--- src/rtl/mac_pkg.sv ---
// Shared widths, width helpers and the register bundles of the MAC accumulator.
// The struct fields are sized from the package defaults used by mac_accumulator.
package mac_pkg;

    localparam int MAC_P     = 8;
    localparam int MAC_GUARD = 8;

    function automatic int acc_width(input int p, input int guard);
        return 2 * p + guard;
    endfunction

    function automatic int cnt_width(input int w);
        return (w < 1) ? 1 : w;
    endfunction

    localparam int MAC_ACC_W = acc_width(MAC_P, MAC_GUARD);
    localparam int MAC_CNT_W = cnt_width(16);

    typedef struct packed {
        logic [MAC_P-1:0] a;
        logic [MAC_P-1:0] b;
        logic             last;
    } s1_t;

    typedef struct packed {
        logic [MAC_ACC_W-1:0] acc;
        logic [MAC_CNT_W-1:0] count;
        logic                 overflow;
    } res_t;

endpackage

--- src/rtl/multiplier.sv ---
// Combinational unsigned P x P multiplier with a selectable architecture.
// ARCH_TYPE 0 is the plain operator; any other value uses a carry-save array.
module multiplier #(
    parameter int PARALLELISM = 8,
    parameter int ARCH_TYPE   = 2
) (
    input  logic [PARALLELISM-1:0]   a,
    input  logic [PARALLELISM-1:0]   b,
    output logic [2*PARALLELISM-1:0] product
);

    localparam int W = 2 * PARALLELISM;

    generate
        if (ARCH_TYPE == 0) begin : g_behavioural
            assign product = W'(a) * W'(b);
        end else begin : g_csa
            logic [W-1:0] s;
            logic [W-1:0] c;
            logic [W-1:0] pp;
            logic [W-1:0] ns;

            // Partial products are folded into a redundant sum/carry pair; one final add resolves it.
            always_comb begin
                s  = '0;
                c  = '0;
                pp = '0;
                ns = '0;
                for (int i = 0; i < PARALLELISM; i++) begin
                    pp = (W'(a) & {W{b[i]}}) << i;
                    ns = s ^ c ^ pp;
                    c  = ((s & c) | (s & pp) | (c & pp)) << 1;
                    s  = ns;
                end
                product = s + c;
            end
        end
    endgenerate

endmodule

--- src/rtl/mac_accumulator.sv ---
// Pipelined multiply-accumulate: operand register, multiplier, product register,
// then a per-frame accumulator that hands one result per frame downstream.
module mac_accumulator
    import mac_pkg::*;
#(
    parameter int PARALLELISM = MAC_P,
    parameter int ARCH_TYPE   = 2,
    parameter int ACC_GUARD   = MAC_GUARD,
    parameter int CNT_W       = MAC_CNT_W
) (
    input  logic                                          clk,
    input  logic                                          rst_n,
    input  logic                                          clear,
    input  logic                                          in_valid,
    output logic                                          in_ready,
    input  logic [PARALLELISM-1:0]                        in_multiplicand,
    input  logic [PARALLELISM-1:0]                        in_multiplier,
    input  logic                                          in_last,
    output logic                                          out_valid,
    input  logic                                          out_ready,
    output logic [acc_width(PARALLELISM, ACC_GUARD)-1:0]  out_acc,
    output logic [cnt_width(CNT_W)-1:0]                   out_count,
    output logic                                          out_overflow
);

    localparam int ACC_W = acc_width(PARALLELISM, ACC_GUARD);
    localparam int PW    = 2 * PARALLELISM;

    // Handshake: a transfer happens on a rising edge where valid && ready; valid
    // never depends on ready, and the payload holds while valid && !ready.
    logic             adv;
    s1_t              s1;
    logic             s1_valid;
    logic [PW-1:0]    prod;
    logic [PW-1:0]    s2_prod;
    logic             s2_valid;
    logic             s2_last;
    logic [ACC_W-1:0] acc;
    logic [CNT_W-1:0] cnt_acc;
    logic             ovf_acc;
    logic             first;
    res_t             res;

    logic [ACC_W-1:0] acc_base;
    logic [ACC_W:0]   sum;
    logic             ovf_next;
    logic [CNT_W-1:0] cnt_next;

    // The stall is global: the whole pipeline freezes while a result waits.
    assign adv      = !(out_valid && !out_ready);
    assign in_ready = adv;

    multiplier #(
        .PARALLELISM (PARALLELISM),
        .ARCH_TYPE   (ARCH_TYPE)
    ) u_mult (
        .a       (s1.a),
        .b       (s1.b),
        .product (prod)
    );

    always_comb begin
        acc_base = '0;
        if (!first) acc_base = acc;
        sum      = {1'b0, acc_base} + (ACC_W + 1)'(s2_prod);
        ovf_next = (!first && ovf_acc) || sum[ACC_W];
        if (first)         cnt_next = CNT_W'(1);
        else if (&cnt_acc) cnt_next = cnt_acc;
        else               cnt_next = cnt_acc + CNT_W'(1);
    end

    always_ff @(posedge clk or negedge rst_n) begin
        if (!rst_n) begin
            s1        <= '0;
            s1_valid  <= 1'b0;
            s2_prod   <= '0;
            s2_valid  <= 1'b0;
            s2_last   <= 1'b0;
            acc       <= '0;
            cnt_acc   <= '0;
            ovf_acc   <= 1'b0;
            first     <= 1'b1;
            res       <= '0;
            out_valid <= 1'b0;
        end else if (clear) begin
            s1_valid  <= 1'b0;
            s2_valid  <= 1'b0;
            out_valid <= 1'b0;
            acc       <= '0;
            cnt_acc   <= '0;
            ovf_acc   <= 1'b0;
            first     <= 1'b1;
            res       <= '0;
        end else if (adv) begin
            s1_valid <= in_valid;
            if (in_valid) s1 <= '{a: in_multiplicand, b: in_multiplier, last: in_last};
            s2_valid <= s1_valid;
            s2_prod  <= prod;
            s2_last  <= s1.last;
            if (out_ready) out_valid <= 1'b0;
            if (s2_valid) begin
                if (s2_last) begin
                    res       <= '{acc: sum[ACC_W-1:0], count: cnt_next, overflow: ovf_next};
                    out_valid <= 1'b1;
                    first     <= 1'b1;
                end else begin
                    acc     <= sum[ACC_W-1:0];
                    cnt_acc <= cnt_next;
                    ovf_acc <= ovf_next;
                    first   <= 1'b0;
                end
            end
        end
    end

    assign out_acc      = res.acc;
    assign out_count    = res.count;
    assign out_overflow = res.overflow;

endmodule

--- config.mk ---
export PLATFORM = ihp-sg13g2
export DESIGN_NAME = mac_accumulator
export DESIGN_NICKNAME = d
export VERILOG_FILES = /design/src/rtl/mac_pkg.sv /design/src/rtl/multiplier.sv /design/src/rtl/mac_accumulator.sv
export SDC_FILE = /design/constraint.sdc
export NUM_CORES = 1
export LEC_CHECK = 0
export BUFFER_PORTS_ARGS = -buffer_cell sg13g2_buf_2
export CAP_MARGIN = 10
export CORE_MARGIN = 18
export CORE_UTILIZATION = 63
export CTS_CLUSTER_SIZE = 8
export DETAILED_ROUTE_END_ITERATION = 6
export PLACE_DENSITY = 0.92
export SYNTH_ARGS = -nofsm -noshare
export SYNTH_HDL_FRONTEND = slang
export SYNTH_SLANG_ARGS = --single-unit
--- constraint.sdc ---
create_clock -name clk -period 3.2 [get_ports clk]
set_input_delay 0.32 -clock clk [delete_from_list [all_inputs] [get_ports clk]]
set_output_delay 0.32 -clock clk [all_outputs]
set_load 0.01 [all_outputs]
# Word-level counts from Yosys, hierarchy flattened
# Index checks and enable logic that the tools add are counted.
# word_totals
register_bits	120
latchBits	0
mem_bits_rw	0
rom_bits	0
wordCells	120
n_memories	0
# op_classes
addsub	3
n_mul	0
div_mod_pow	0
order_cmp	0
n_eq_ne	2
n_shift	0
n_mux	32
bitwise_logic	54
reduce_logical	14
# ops
op	n
$and A15 B15 Y15	19
$xor A16 B16 Y16	13
$or A15 B15 Y15	12
$mux W41	4
$mux W24	5
$mux W16	6
$add A24 B16 Y25	1
$mux W1	17
$add A16 B1 Y16 const B	1
$add A16 B16 Y16	1
$and A8 B16 Y16	1
$reduce_and A16 Y1	1
$and A8 B15 Y15	1
$and A8 B14 Y14	1
$and A8 B13 Y13	1
$and A8 B12 Y12	1
$and A8 B11 Y11	1
$and A8 B10 Y10	1
$and A8 B9 Y9	1
$reduce_and A3 Y1	3
$ne A2 B2 Y1 const B	2
$reduce_and A2 Y1	2
$reduce_bool A2 Y1	2
$logic_not A1 Y1	3
3 further kinds	5

# Longest topological paths before layout
# Gate-level depths: netlist of the first run.
# logic_depth
ltp_word	21
ltp_mapped	23
mapped_depth_nobuf	17

# Modules after synthesis
# A second synthesis of the first run with hierarchy kept.
# unflattened
hier_cells	1400
area_unflattened_um2	18607.1
# modules_own_cells
module	n_inst	cells_per_inst	area_each_um2	seq_area_each_um2
mac_accumulator	1	800	12576.6	5878.7
multiplier	1	600	6030.5	0.0

# Worst setup path after synthesis of the first run
# Ideal clock, no wire load.
# synth_timing
path_type	register to register
start	register s1[13] (netlist name)
end	register s2_prod[14]
arrival_ns	2.765
required_ns	3.079
path_slack_ns	0.314
path_stages_with_launch	21
n_path_buf	3
synth_period_minus_slack_ns	2.886
cell_sequence	dfrbpq_1 buf_16 nor2_1 a21o_1 a221oi_1 buf_4 mux2_1 nor3_2 a22oi_1 a221oi_1 mux2_1 xor2_1 nor3_1 nor4_2 o21ai_1 buf_4 a22oi_1 nand4_1 o21ai_1 a21oi_1 or3_1
# synth_via
elab_chain_cells	21
# synth_lines
item	line	source
start: declaration	mac_accumulator.sv:32	s1_t s1;
start signal: assignment	mac_accumulator.sv:96	if (in_valid) s1 <= '{a: in_multiplicand, b: in_multiplier, last: in_last};
$and A8 B16 Y16 or $and A8 B15 Y15 (tied branches)	multiplier.sv:30	pp = (W'(a) & {W{b[i]}}) << i;
$xor A16 B16 Y16 or $and A15 B15 Y15 (tied branches)	multiplier.sv:31, multiplier.sv:32	
$and A15 B15 Y15	multiplier.sv:32	c = ((s & c) | (s & pp) | (c & pp)) << 1;
$or A15 B15 Y15 (2 in series)	multiplier.sv:32	
$and A15 B15 Y15	multiplier.sv:32	
$or A15 B15 Y15 (2 in series)	multiplier.sv:32	
$and A15 B15 Y15	multiplier.sv:32	
$or A15 B15 Y15 (2 in series)	multiplier.sv:32	
$and A15 B15 Y15	multiplier.sv:32	
$or A15 B15 Y15 (2 in series)	multiplier.sv:32	
$and A15 B15 Y15	multiplier.sv:32	
$or A15 B15 Y15 (2 in series)	multiplier.sv:32	
$and A15 B15 Y15	multiplier.sv:32	
$or A15 B15 Y15 (2 in series)	multiplier.sv:32	
$add A16 B16 Y16 *	multiplier.sv:35	product = s + c;
end signal: assignment	mac_accumulator.sv:98	s2_prod <= prod;
end: declaration	mac_accumulator.sv:35	logic [PW-1:0] s2_prod;
# Every way passes the cells marked *; elsewhere a longest branch is shown, timed or not.
# A chain may end at the register's enable or synchronous reset.

# Worst setup path after layout of the first run
# layout_timing
start	register s1[3] (netlist name)
end	register s2_prod[11]
# layout_via
elab_chain_cells	20
# layout_lines
item	line
$and A8 B14 Y14 *	multiplier.sv:30
$and A15 B15 Y15	multiplier.sv:32
$or A15 B15 Y15 (2 in series)	multiplier.sv:32
$and A15 B15 Y15	multiplier.sv:32
$or A15 B15 Y15 (2 in series)	multiplier.sv:32
$and A15 B15 Y15	multiplier.sv:32
$or A15 B15 Y15 (2 in series)	multiplier.sv:32
$and A15 B15 Y15	multiplier.sv:32
$or A15 B15 Y15 (2 in series)	multiplier.sv:32
$and A15 B15 Y15	multiplier.sv:32
$or A15 B15 Y15 (2 in series)	multiplier.sv:32
$and A15 B15 Y15	multiplier.sv:32
$or A15 B15 Y15 (2 in series)	multiplier.sv:32
$add A16 B16 Y16 *	multiplier.sv:35
# Marked as above.

==> summary.txt, run 1 <==
Run status
  – Run status: finished with violations
  – Violated checks: fanout limit, setup timing

Timing
  – Final hold violation count: 0
  – Post-route clock period utilization: 1.04
  – Min Tclk post-route: approximately 3.3 ns
  – Setup TNS: -0.538 ns
  – Max-fanout violation count: 1
  – Final Setup Violations: 6
  – RSZ-0062 raised after global routing: yes
  – Final worst slack: -0.143 ns
  – Clock Skew: 0.0113 ns
  – Max Slew Vio Count: 0
  – Fmax: 299 MHz
  – Slew headroom: 0.789
  – Worst-Margin Slew: 0.528 ns

Worst setup path
  – CP max FO: 6
  – WP data arrival: around 3.6 ns
  – Setup CP Type: reg -> reg
  – CP required: between 3 and 4 ns
  – Critical Path Sink Type: flip-flop
  – CP Launch Type: flip-flop

Layout
  – Area of the multi-input gates: ~11000 sq um
  – Share of cells above drive strength 1: 0.136
  – Final instance area: 21200 sq um
  – Layout Cells excl Fill: 1624
  – Antenna Cells: 0
  – Commonest non-fill, non-tap cell in the layout: buf_1
  – Fin nets: 1640
  – Seq. cell area: 5890 sq um
  – Layout area overhead: 18.4%
  – Layout fillers: between 1000 and 1500
  – Most frequent cells in the layout: buf_1 (208), nand2_1 (197), o21ai_1 (131)

Routing
  – Vias per cell: 7.44
  – Detailed Route WL: 46600 microns
  – Metal3 WL post-DR: 17300 microns
  – Post-DRT Antenna Nets: 0
  – First DRT Iteration DRCs: between 1000 and 1500
  – WL/cell: 28.7 microns
  – WL Metal4: 7500 microns
  – Iteration count of the initial detailed-routing pass: 5
  – WL Metal2: 21700 microns
  – Vias post-DR: roughly 12000
  – DRC Markers: 0

Floorplan
  – Core Area: 27900 sq um
  – Ports: 65
  – Row count: 44
  – Tapcell Cnt: 0
  – Die width: between 200 and 250 microns
  – Die Height: between 200 and 250 microns
  – Initial Utilization: 0.641
  – DIE AREA: roughly 42000 sq um

CTS
  – CTS tree: done
  – TritonCTS buffer count: between 40 and 50
  – Longest Clk Path Bufs: 3
  – H-tree level count: 5
  – Latest clock arrival within the worst-skew pair: approximately 0.37 ns
  – Hold buffer count at CTS: 0
  – Clock sink total: 120
  – CTS clk-pin slew, worst paths: 0.03 ns
  – Clk root buf: buf_8

Run
  – Max-capacitance violation count: 0

Place
  – Area post-placement: 18600 sq um
  – GPL Wtd Cong: 0.505
  – DP HPWL: ~28000 microns
  – # placed instances: 1475
  – IO Port Bufs: 64

Logic synthesis
  – Post-synth top area cell: dfrbpq_1
  – Synth Register Bits: 120
  – Top cells by area, synth: dfrbpq_1 (33%), nand2_1 (8.4%), a21oi_1 (7.0%)
  – Synth warn: 1
  – Seq/Total Area, Yosys: 0.328
  – Yosys cell types: 38
  – Post-Syn Area: 17900 sq um
  – Top cell type's share of synthesized area: 0.328
  – Syn_nets: 1401
  – Post-Syn Area per Cell: 13.0 sq um
  – Syn Inst Count: 1379

GRT
  – Grt total ovfl: 0
  – Largest net degree at the start of global routing: 17
  – Vias in the first global route: 10320
  – Gr usage total: 0.135
  – Initial antenna violation count: 0
  – First-pass GRT wire length: 67900 microns

Power and ir drop
  – PwrDens: 302 nW/um^2
  – Worst VDD drop: 6.43 mV
  – Leak: 603 nW

Worst hold path
  – Hold/Removal Path Class: in -> reg
through the flow:
step / util / hold slack, ns / setup WS (ns) / power (mW)
after floorplan: - / 0.266 / 0.314 / 3.56
after global placement: 0.664 / 0.271 / 0.0297 / 3.84
after detailed placement: 0.664 / 0.276 / -0.0551 / 3.90
after CTS: 0.725 / 0.101 / 0.00136 / 6.07
after global routing: 0.759 / 0.0916 / -0.297 / 6.62
final: 0.759 / 0.114 / -0.143 / 6.39
layer usage:
| metal | share of wire | up-vias | global-route usage |
|---|---|---|---|
| Metal1 | - | 5323 | - |
| Metal2 | 0.46 | 5480 | 0.367 |
| Metal3 | 0.37 | 1241 | 0.176 |
| Metal4 | 0.16 | 41 | 0.0198 |
| Metal5 | 0.0038 | - | 0.000501 |
registers in the layout, summed over array words and instances (netlist names):
signal,flops
out_count,16
cnt_acc,16
acc,24
s2_valid,1
ovf_acc,1
s2_prod,16
out_acc,24
s1,17
out_overflow,1
first,1
s1_valid,1
s2_last,1
out_valid,1
power breakdown:
group          internal [mW]  switching, mW
clock                   1.49          0.644
combinational          0.796           1.13
sequential              2.21          0.124
total                   4.50           1.89
final cells by class:
class / count / area share
flip-flops and latches: 120 / 0.278
clock inverters: 8 / 0.00205
inverters: 40 / 0.0108
repair buffers: 317 / 0.125
clock buffers: 49 / 0.0710
multi-input cells: 1090 / 0.513
worst max-delay path, stage by stage (launching register included):
cell	delay, ns
dfrbpq_2	0.23
buf_1	0.11
nor2b_2	0.12
mux2_1	0.18
a221oi_1	0.25
nand2_2	0.13
buf_1	0.10
buf_1	0.08
or2_1	0.11
a21o_1	0.15
mux2_1	0.16
xor2_1	0.20
xnor2_1	0.23
xor2_1	0.18
o21ai_1	0.23
buf_1	0.13
buf_2	0.08
nand3_1	0.07
a21o_1	0.12
a21o_1	0.12
xnor2_1	0.10
mux2_1	0.14
timing repair:
action                     CTS  global route
pin swaps                   12            72
resized for setup            7            85
setup endpoints to repair   21            26
setup buffers               14            79
cell families (layout without fill, tap and decap cells):
kind of cell / Yosys count / in the layout / share of synthesized area
AOI/OAI and AO/OA: 353 / 353 / 0.195
buffers and inverters: 169 / 414 / 0.0759
and+or+nand+nor: 617 / 617 / 0.298
xor gates and xnor gates: 95 / 95 / 0.0770
DFF: 120 / 120 / 0.328
muxes: 25 / 25 / 0.0253
final timing paths:
| check | slack [ns] | cells after the start | start | end |
|---|---|---|---|---|
| max | -0.14 | 21 | s1[3] | s2_prod[11] |
| max reg2reg | -0.14 | 21 | s1[3] | s2_prod[11] |
| min reg2reg | 0.29 | 2 | out_count[4] | out_count[4] |
| min in group asynchronous | 0.22 | 1 | rst_n | s1[7] |
| max in group asynchronous | 1.99 | 5 | rst_n | out_acc[7] |
| min | 0.11 | 3 | in_multiplicand[7] | s1[16] |
Yosys cell counts, drive strengths merged:
library cell	count
a22oi	24
nor4	24
or4	9
nand2	208
xnor2	71
and2	42
a221oi	19
and4	6
o21ai	131
or2	21
inv	40
or3	8
nand3b	8
nand2b	24
nand3	62
dfrbpq	120
nor2b	13
a21oi	142
nor2	120
mux2	25
nand4	30
buf	129
nor3	29
xor2	24
and3	13
a21o	37
(Power assumes the default switching activity.)
==> inputs of run 2 (changes only) <==
- ABC_AREA: unset -> 1
- CORE_UTILIZATION: 63 -> 61
- PLACE_DENSITY: 0.92 -> 0.91
==> run 2 against run 1 <==
- the flow finishes with violations (fanout limit)
- global-route usage fell by 3.2 points
- clock skew rose by 0.013 ns
- largest cell class unchanged
- utilization fell by 4.3 points
- largest power group unchanged
- die area fell by 13%
- critical path depth rose by 2
==> summary.txt, run 2 <==
GRT
  – Largest net degree at the start of global routing: 17 (unchanged)
  – Vias in the first global route: 7081 (-31%)
  – Grt total ovfl: 0 (unchanged)
  – Initial antenna violation count: 0 (unchanged)
  – Gr usage total: 0.103 (-0.0319)
  – First-pass GRT wire length: 44600 microns (-34%)

Routing
  – Detailed Route WL: 27200 microns (-42%)
  – Iteration count of the initial detailed-routing pass: 5 (unchanged)
  – First DRT Iteration DRCs: 542 (-60%)
  – Vias per cell: 6.05 (-19%)
  – Vias post-DR: 7466 (-38%)
  – WL Metal2: 14900 microns (-31%)
  – WL/cell: 22.0 microns (-23%)
  – Post-DRT Antenna Nets: 0 (unchanged)
  – Uppermost layer routed: Metal5
  – Metal3 WL post-DR: 10600 microns (-39%)
  – WL Metal4: 1630 microns (-78%)
  – DRC Markers: 0 (unchanged)

Run status
  – Run status: finished with violations
  – Violated checks: fanout limit

Worst setup path
  – Worst Reg-to-Reg Cells: 23 (+9.5%)
  – Critical Path Sink Type: flip-flop
  – WP data arrival: 3.17 ns (-0.42 ns)
  – CP max FO: 8 (+2)
  – Internal reg-to-reg setup slack: 0.26 ns (+0.40 ns)
  – Setup CP Type: reg -> reg
  – CP Launch Type: flip-flop
  – Reg2reg end: out_count[0]
  – CP required: 3.44 ns (about the same)
  – Reg-to-Reg Start: cnt_acc[0]

CTS
  – H-tree level count: 5 (unchanged)
  – CTS clk-pin slew, worst paths: 0.02 ns (about the same)
  – Latest clock arrival within the worst-skew pair: 0.38 ns (about the same)
  – CTS tree: done
  – Hold buffer count at CTS: 0 (unchanged)
  – Clock sink total: 120 (unchanged)
  – TritonCTS buffer count: 49 (unchanged)
  – Longest Clk Path Bufs: 3 (unchanged)
  – Clk root buf: buf_8

Floorplan
  – Core Area: 23400 sq um (-16%)
  – Tapcell Cnt: 0 (unchanged)
  – Row count: 40 (-9.1%)
  – Ports: 65 (unchanged)
  – DIE AREA: 36500 sq um (-13%)
  – Initial Utilization: 0.628 (-0.0134)
  – Die width: 191 microns (-6.6%)
  – Die Height: 191 microns (-6.6%)

Layout
  – Layout fillers: 1084 (+3.3%)
  – Most frequent cells in the layout: nand2_1 (278), dfrbpq_1 (120), inv_1 (104)
  – Commonest non-fill, non-tap cell in the layout: nand2_1
  – Fin nets: 1251 (-24%)
  – Antenna Cells: 0 (unchanged)
  – Finished Core Util: 0.716 (-0.0430)
  – Share of cells above drive strength 1: 0.145 (+0.00886)
  – Layout area overhead: 14.0%
  – Layout Cells excl Fill: 1235 (-24%)

Logic synthesis
  – Syn Inst Count: 1090 (-21%)
  – Post-synth top area cell: dfrbpq_1
  – Synth Register Bits: 120 (unchanged)
  – Post-synth top cells: nand2_1 (278), dfrbpq_1 (120), inv_1 (96)
  – Post-Syn Area per Cell: 13.5 sq um (+3.6%)
  – Seq/Total Area, Yosys: 0.401 (+0.0726)
  – Post-Syn Area: 14700 sq um (-18%)
  – Top cells by area, synth: dfrbpq_1 (40%), nand2_1 (14%), a21oi_1 (5.6%)
  – Syn_nets: 1112 (-21%)
  – Yosys cell types: 31 (-18%)
  – Synth warn: 1 (unchanged)
  – Top_reg_cell synth: dfrbpq_1
  – Cell with the most instances after synthesis: nand2_1
  – Top cell type's share of synthesized area: 0.401 (+0.0726)

Place
  – # placed instances: 1175 (-20%)
  – GPL Wtd Cong: 0.503 (-0.53%)
  – IO Port Bufs: 64 (unchanged)
  – DP HPWL: 19700 microns (-29%)

Timing
  – Fmax: 340 MHz (+14%)
  – Post-route clock period utilization: 0.918 (-0.127)
  – Setup TNS: 0 ns (+0.538 ns)
  – Max Slew Vio Count: 0 (unchanged)
  – Max-fanout violation count: 1 (unchanged)
  – Worst-Margin Slew: 0.402 ns (-0.126 ns)
  – Final hold violation count: 0 (unchanged)
  – Clock Skew: 0.0247 ns (+0.0134 ns)
  – Slew headroom: 0.840 (+0.0503)
  – Min Tclk post-route: 2.94 ns (-0.405 ns)
  – Final hold slack: 0.136 ns (+0.0218 ns)
  – Final Setup Violations: 0 (-6)

Power and ir drop
  – PwrDens: 391 nW/um^2 (+30%)
  – Worst VDD drop: 13.7 mV (+110%)
  – Leak: 534 nW (-11%)
  – Total Power: 6.54 mW (+2.3%)

Worst hold path
  – Hold/Removal Path Class: in -> async

Run
  – Max-capacitance violation count: 0 (unchanged)
run 2: worst max-delay path, stage by stage, from the launching register on:
cell and delay [ns]:
dfrbpq_1 0.23, nand2_1 0.18, nor3_2 0.17, nand2_1 0.12, nor2_1 0.14, inv_1 0.05, nor2_1 0.14, inv_1 0.10
nor3_2 0.15, nand2_1 0.14, nor2_1 0.12, inv_1 0.05, nor2_1 0.12, inv_1 0.05, nor2_1 0.09, inv_1 0.05
nor2_1 0.09, inv_1 0.08, nor2_1 0.11, nand2_2 0.12, buf_1 0.18, nand3_1 0.08, nand2_1 0.10, o21ai_1 0.12
run 2: metrics by stage:
stage                     worst slack [ns]  cell area (sq um)
final                                0.262              16700
after global routing               -0.0202              16700
after CTS                            0.158              16700
after detailed placement             0.383              15100
after global placement               0.531              15100
after floorplan                      0.802              14700
run 2: report_power, final:
part	internal, mW	switching (mW)
registers	2.36	0.114
clock network	1.49	0.589
logic	0.801	1.19
total	4.65	1.89
run 2: kinds of logic (layout without fill, tap and decap cells):
family	count (synthesis)	count (layout)	synth area share
xor gates and xnor gates	58	58	0.0574
buffers and inverters	148	293	0.0809
DFF	120	120	0.401
and+or+nand+nor	567	567	0.318
AOI/OAI and AO/OA	166	166	0.105
muxes	31	31	0.0384
run 2: area by class of cell:
class | count | area [sq um] | area share
Clock buffer | 49 | 1500 | 0.0899
Timing Repair Buffer | 137 | 1120 | 0.0669
Sequential cell | 120 | 5880 | 0.352
Clock inverter | 8 | 43.5 | 0.00260
Multi-Input combinational cell | 822 | 7620 | 0.455
Inverter | 99 | 562 | 0.0336
run 2: routing by layer:
| metal | global-route usage | up-vias |
|---|---|---|
| Metal3 | 0.140 | 304 |
| Metal5 | 0 | - |
| Metal1 | - | 3896 |
| Metal2 | 0.286 | 3264 |
| Metal4 | 0.00196 | 2 |
run 2: what timing repair did:
action	4_1_cts	5_1_grt
endpoints found under the setup margin	0	20
gates resized for setup	0	2
setup buffers	0	3
run 2: how the worst max path moves through the flow:
stage / endpoint / from / slack [ns] / cells past startpoint
after global placement: s2_prod[14] / s1[12] / 0.53 / 30
after CTS: out_count[0] / cnt_acc[0] / 0.16 / 23
after detailed placement: s2_prod[14] / s1[12] / 0.38 / 30
final: out_count[0] / cnt_acc[0] / 0.26 / 23
after global routing: cnt_acc[3] / cnt_acc[0] / -0.02 / 23
after floorplan: acc[23] / first / 0.80 / 29
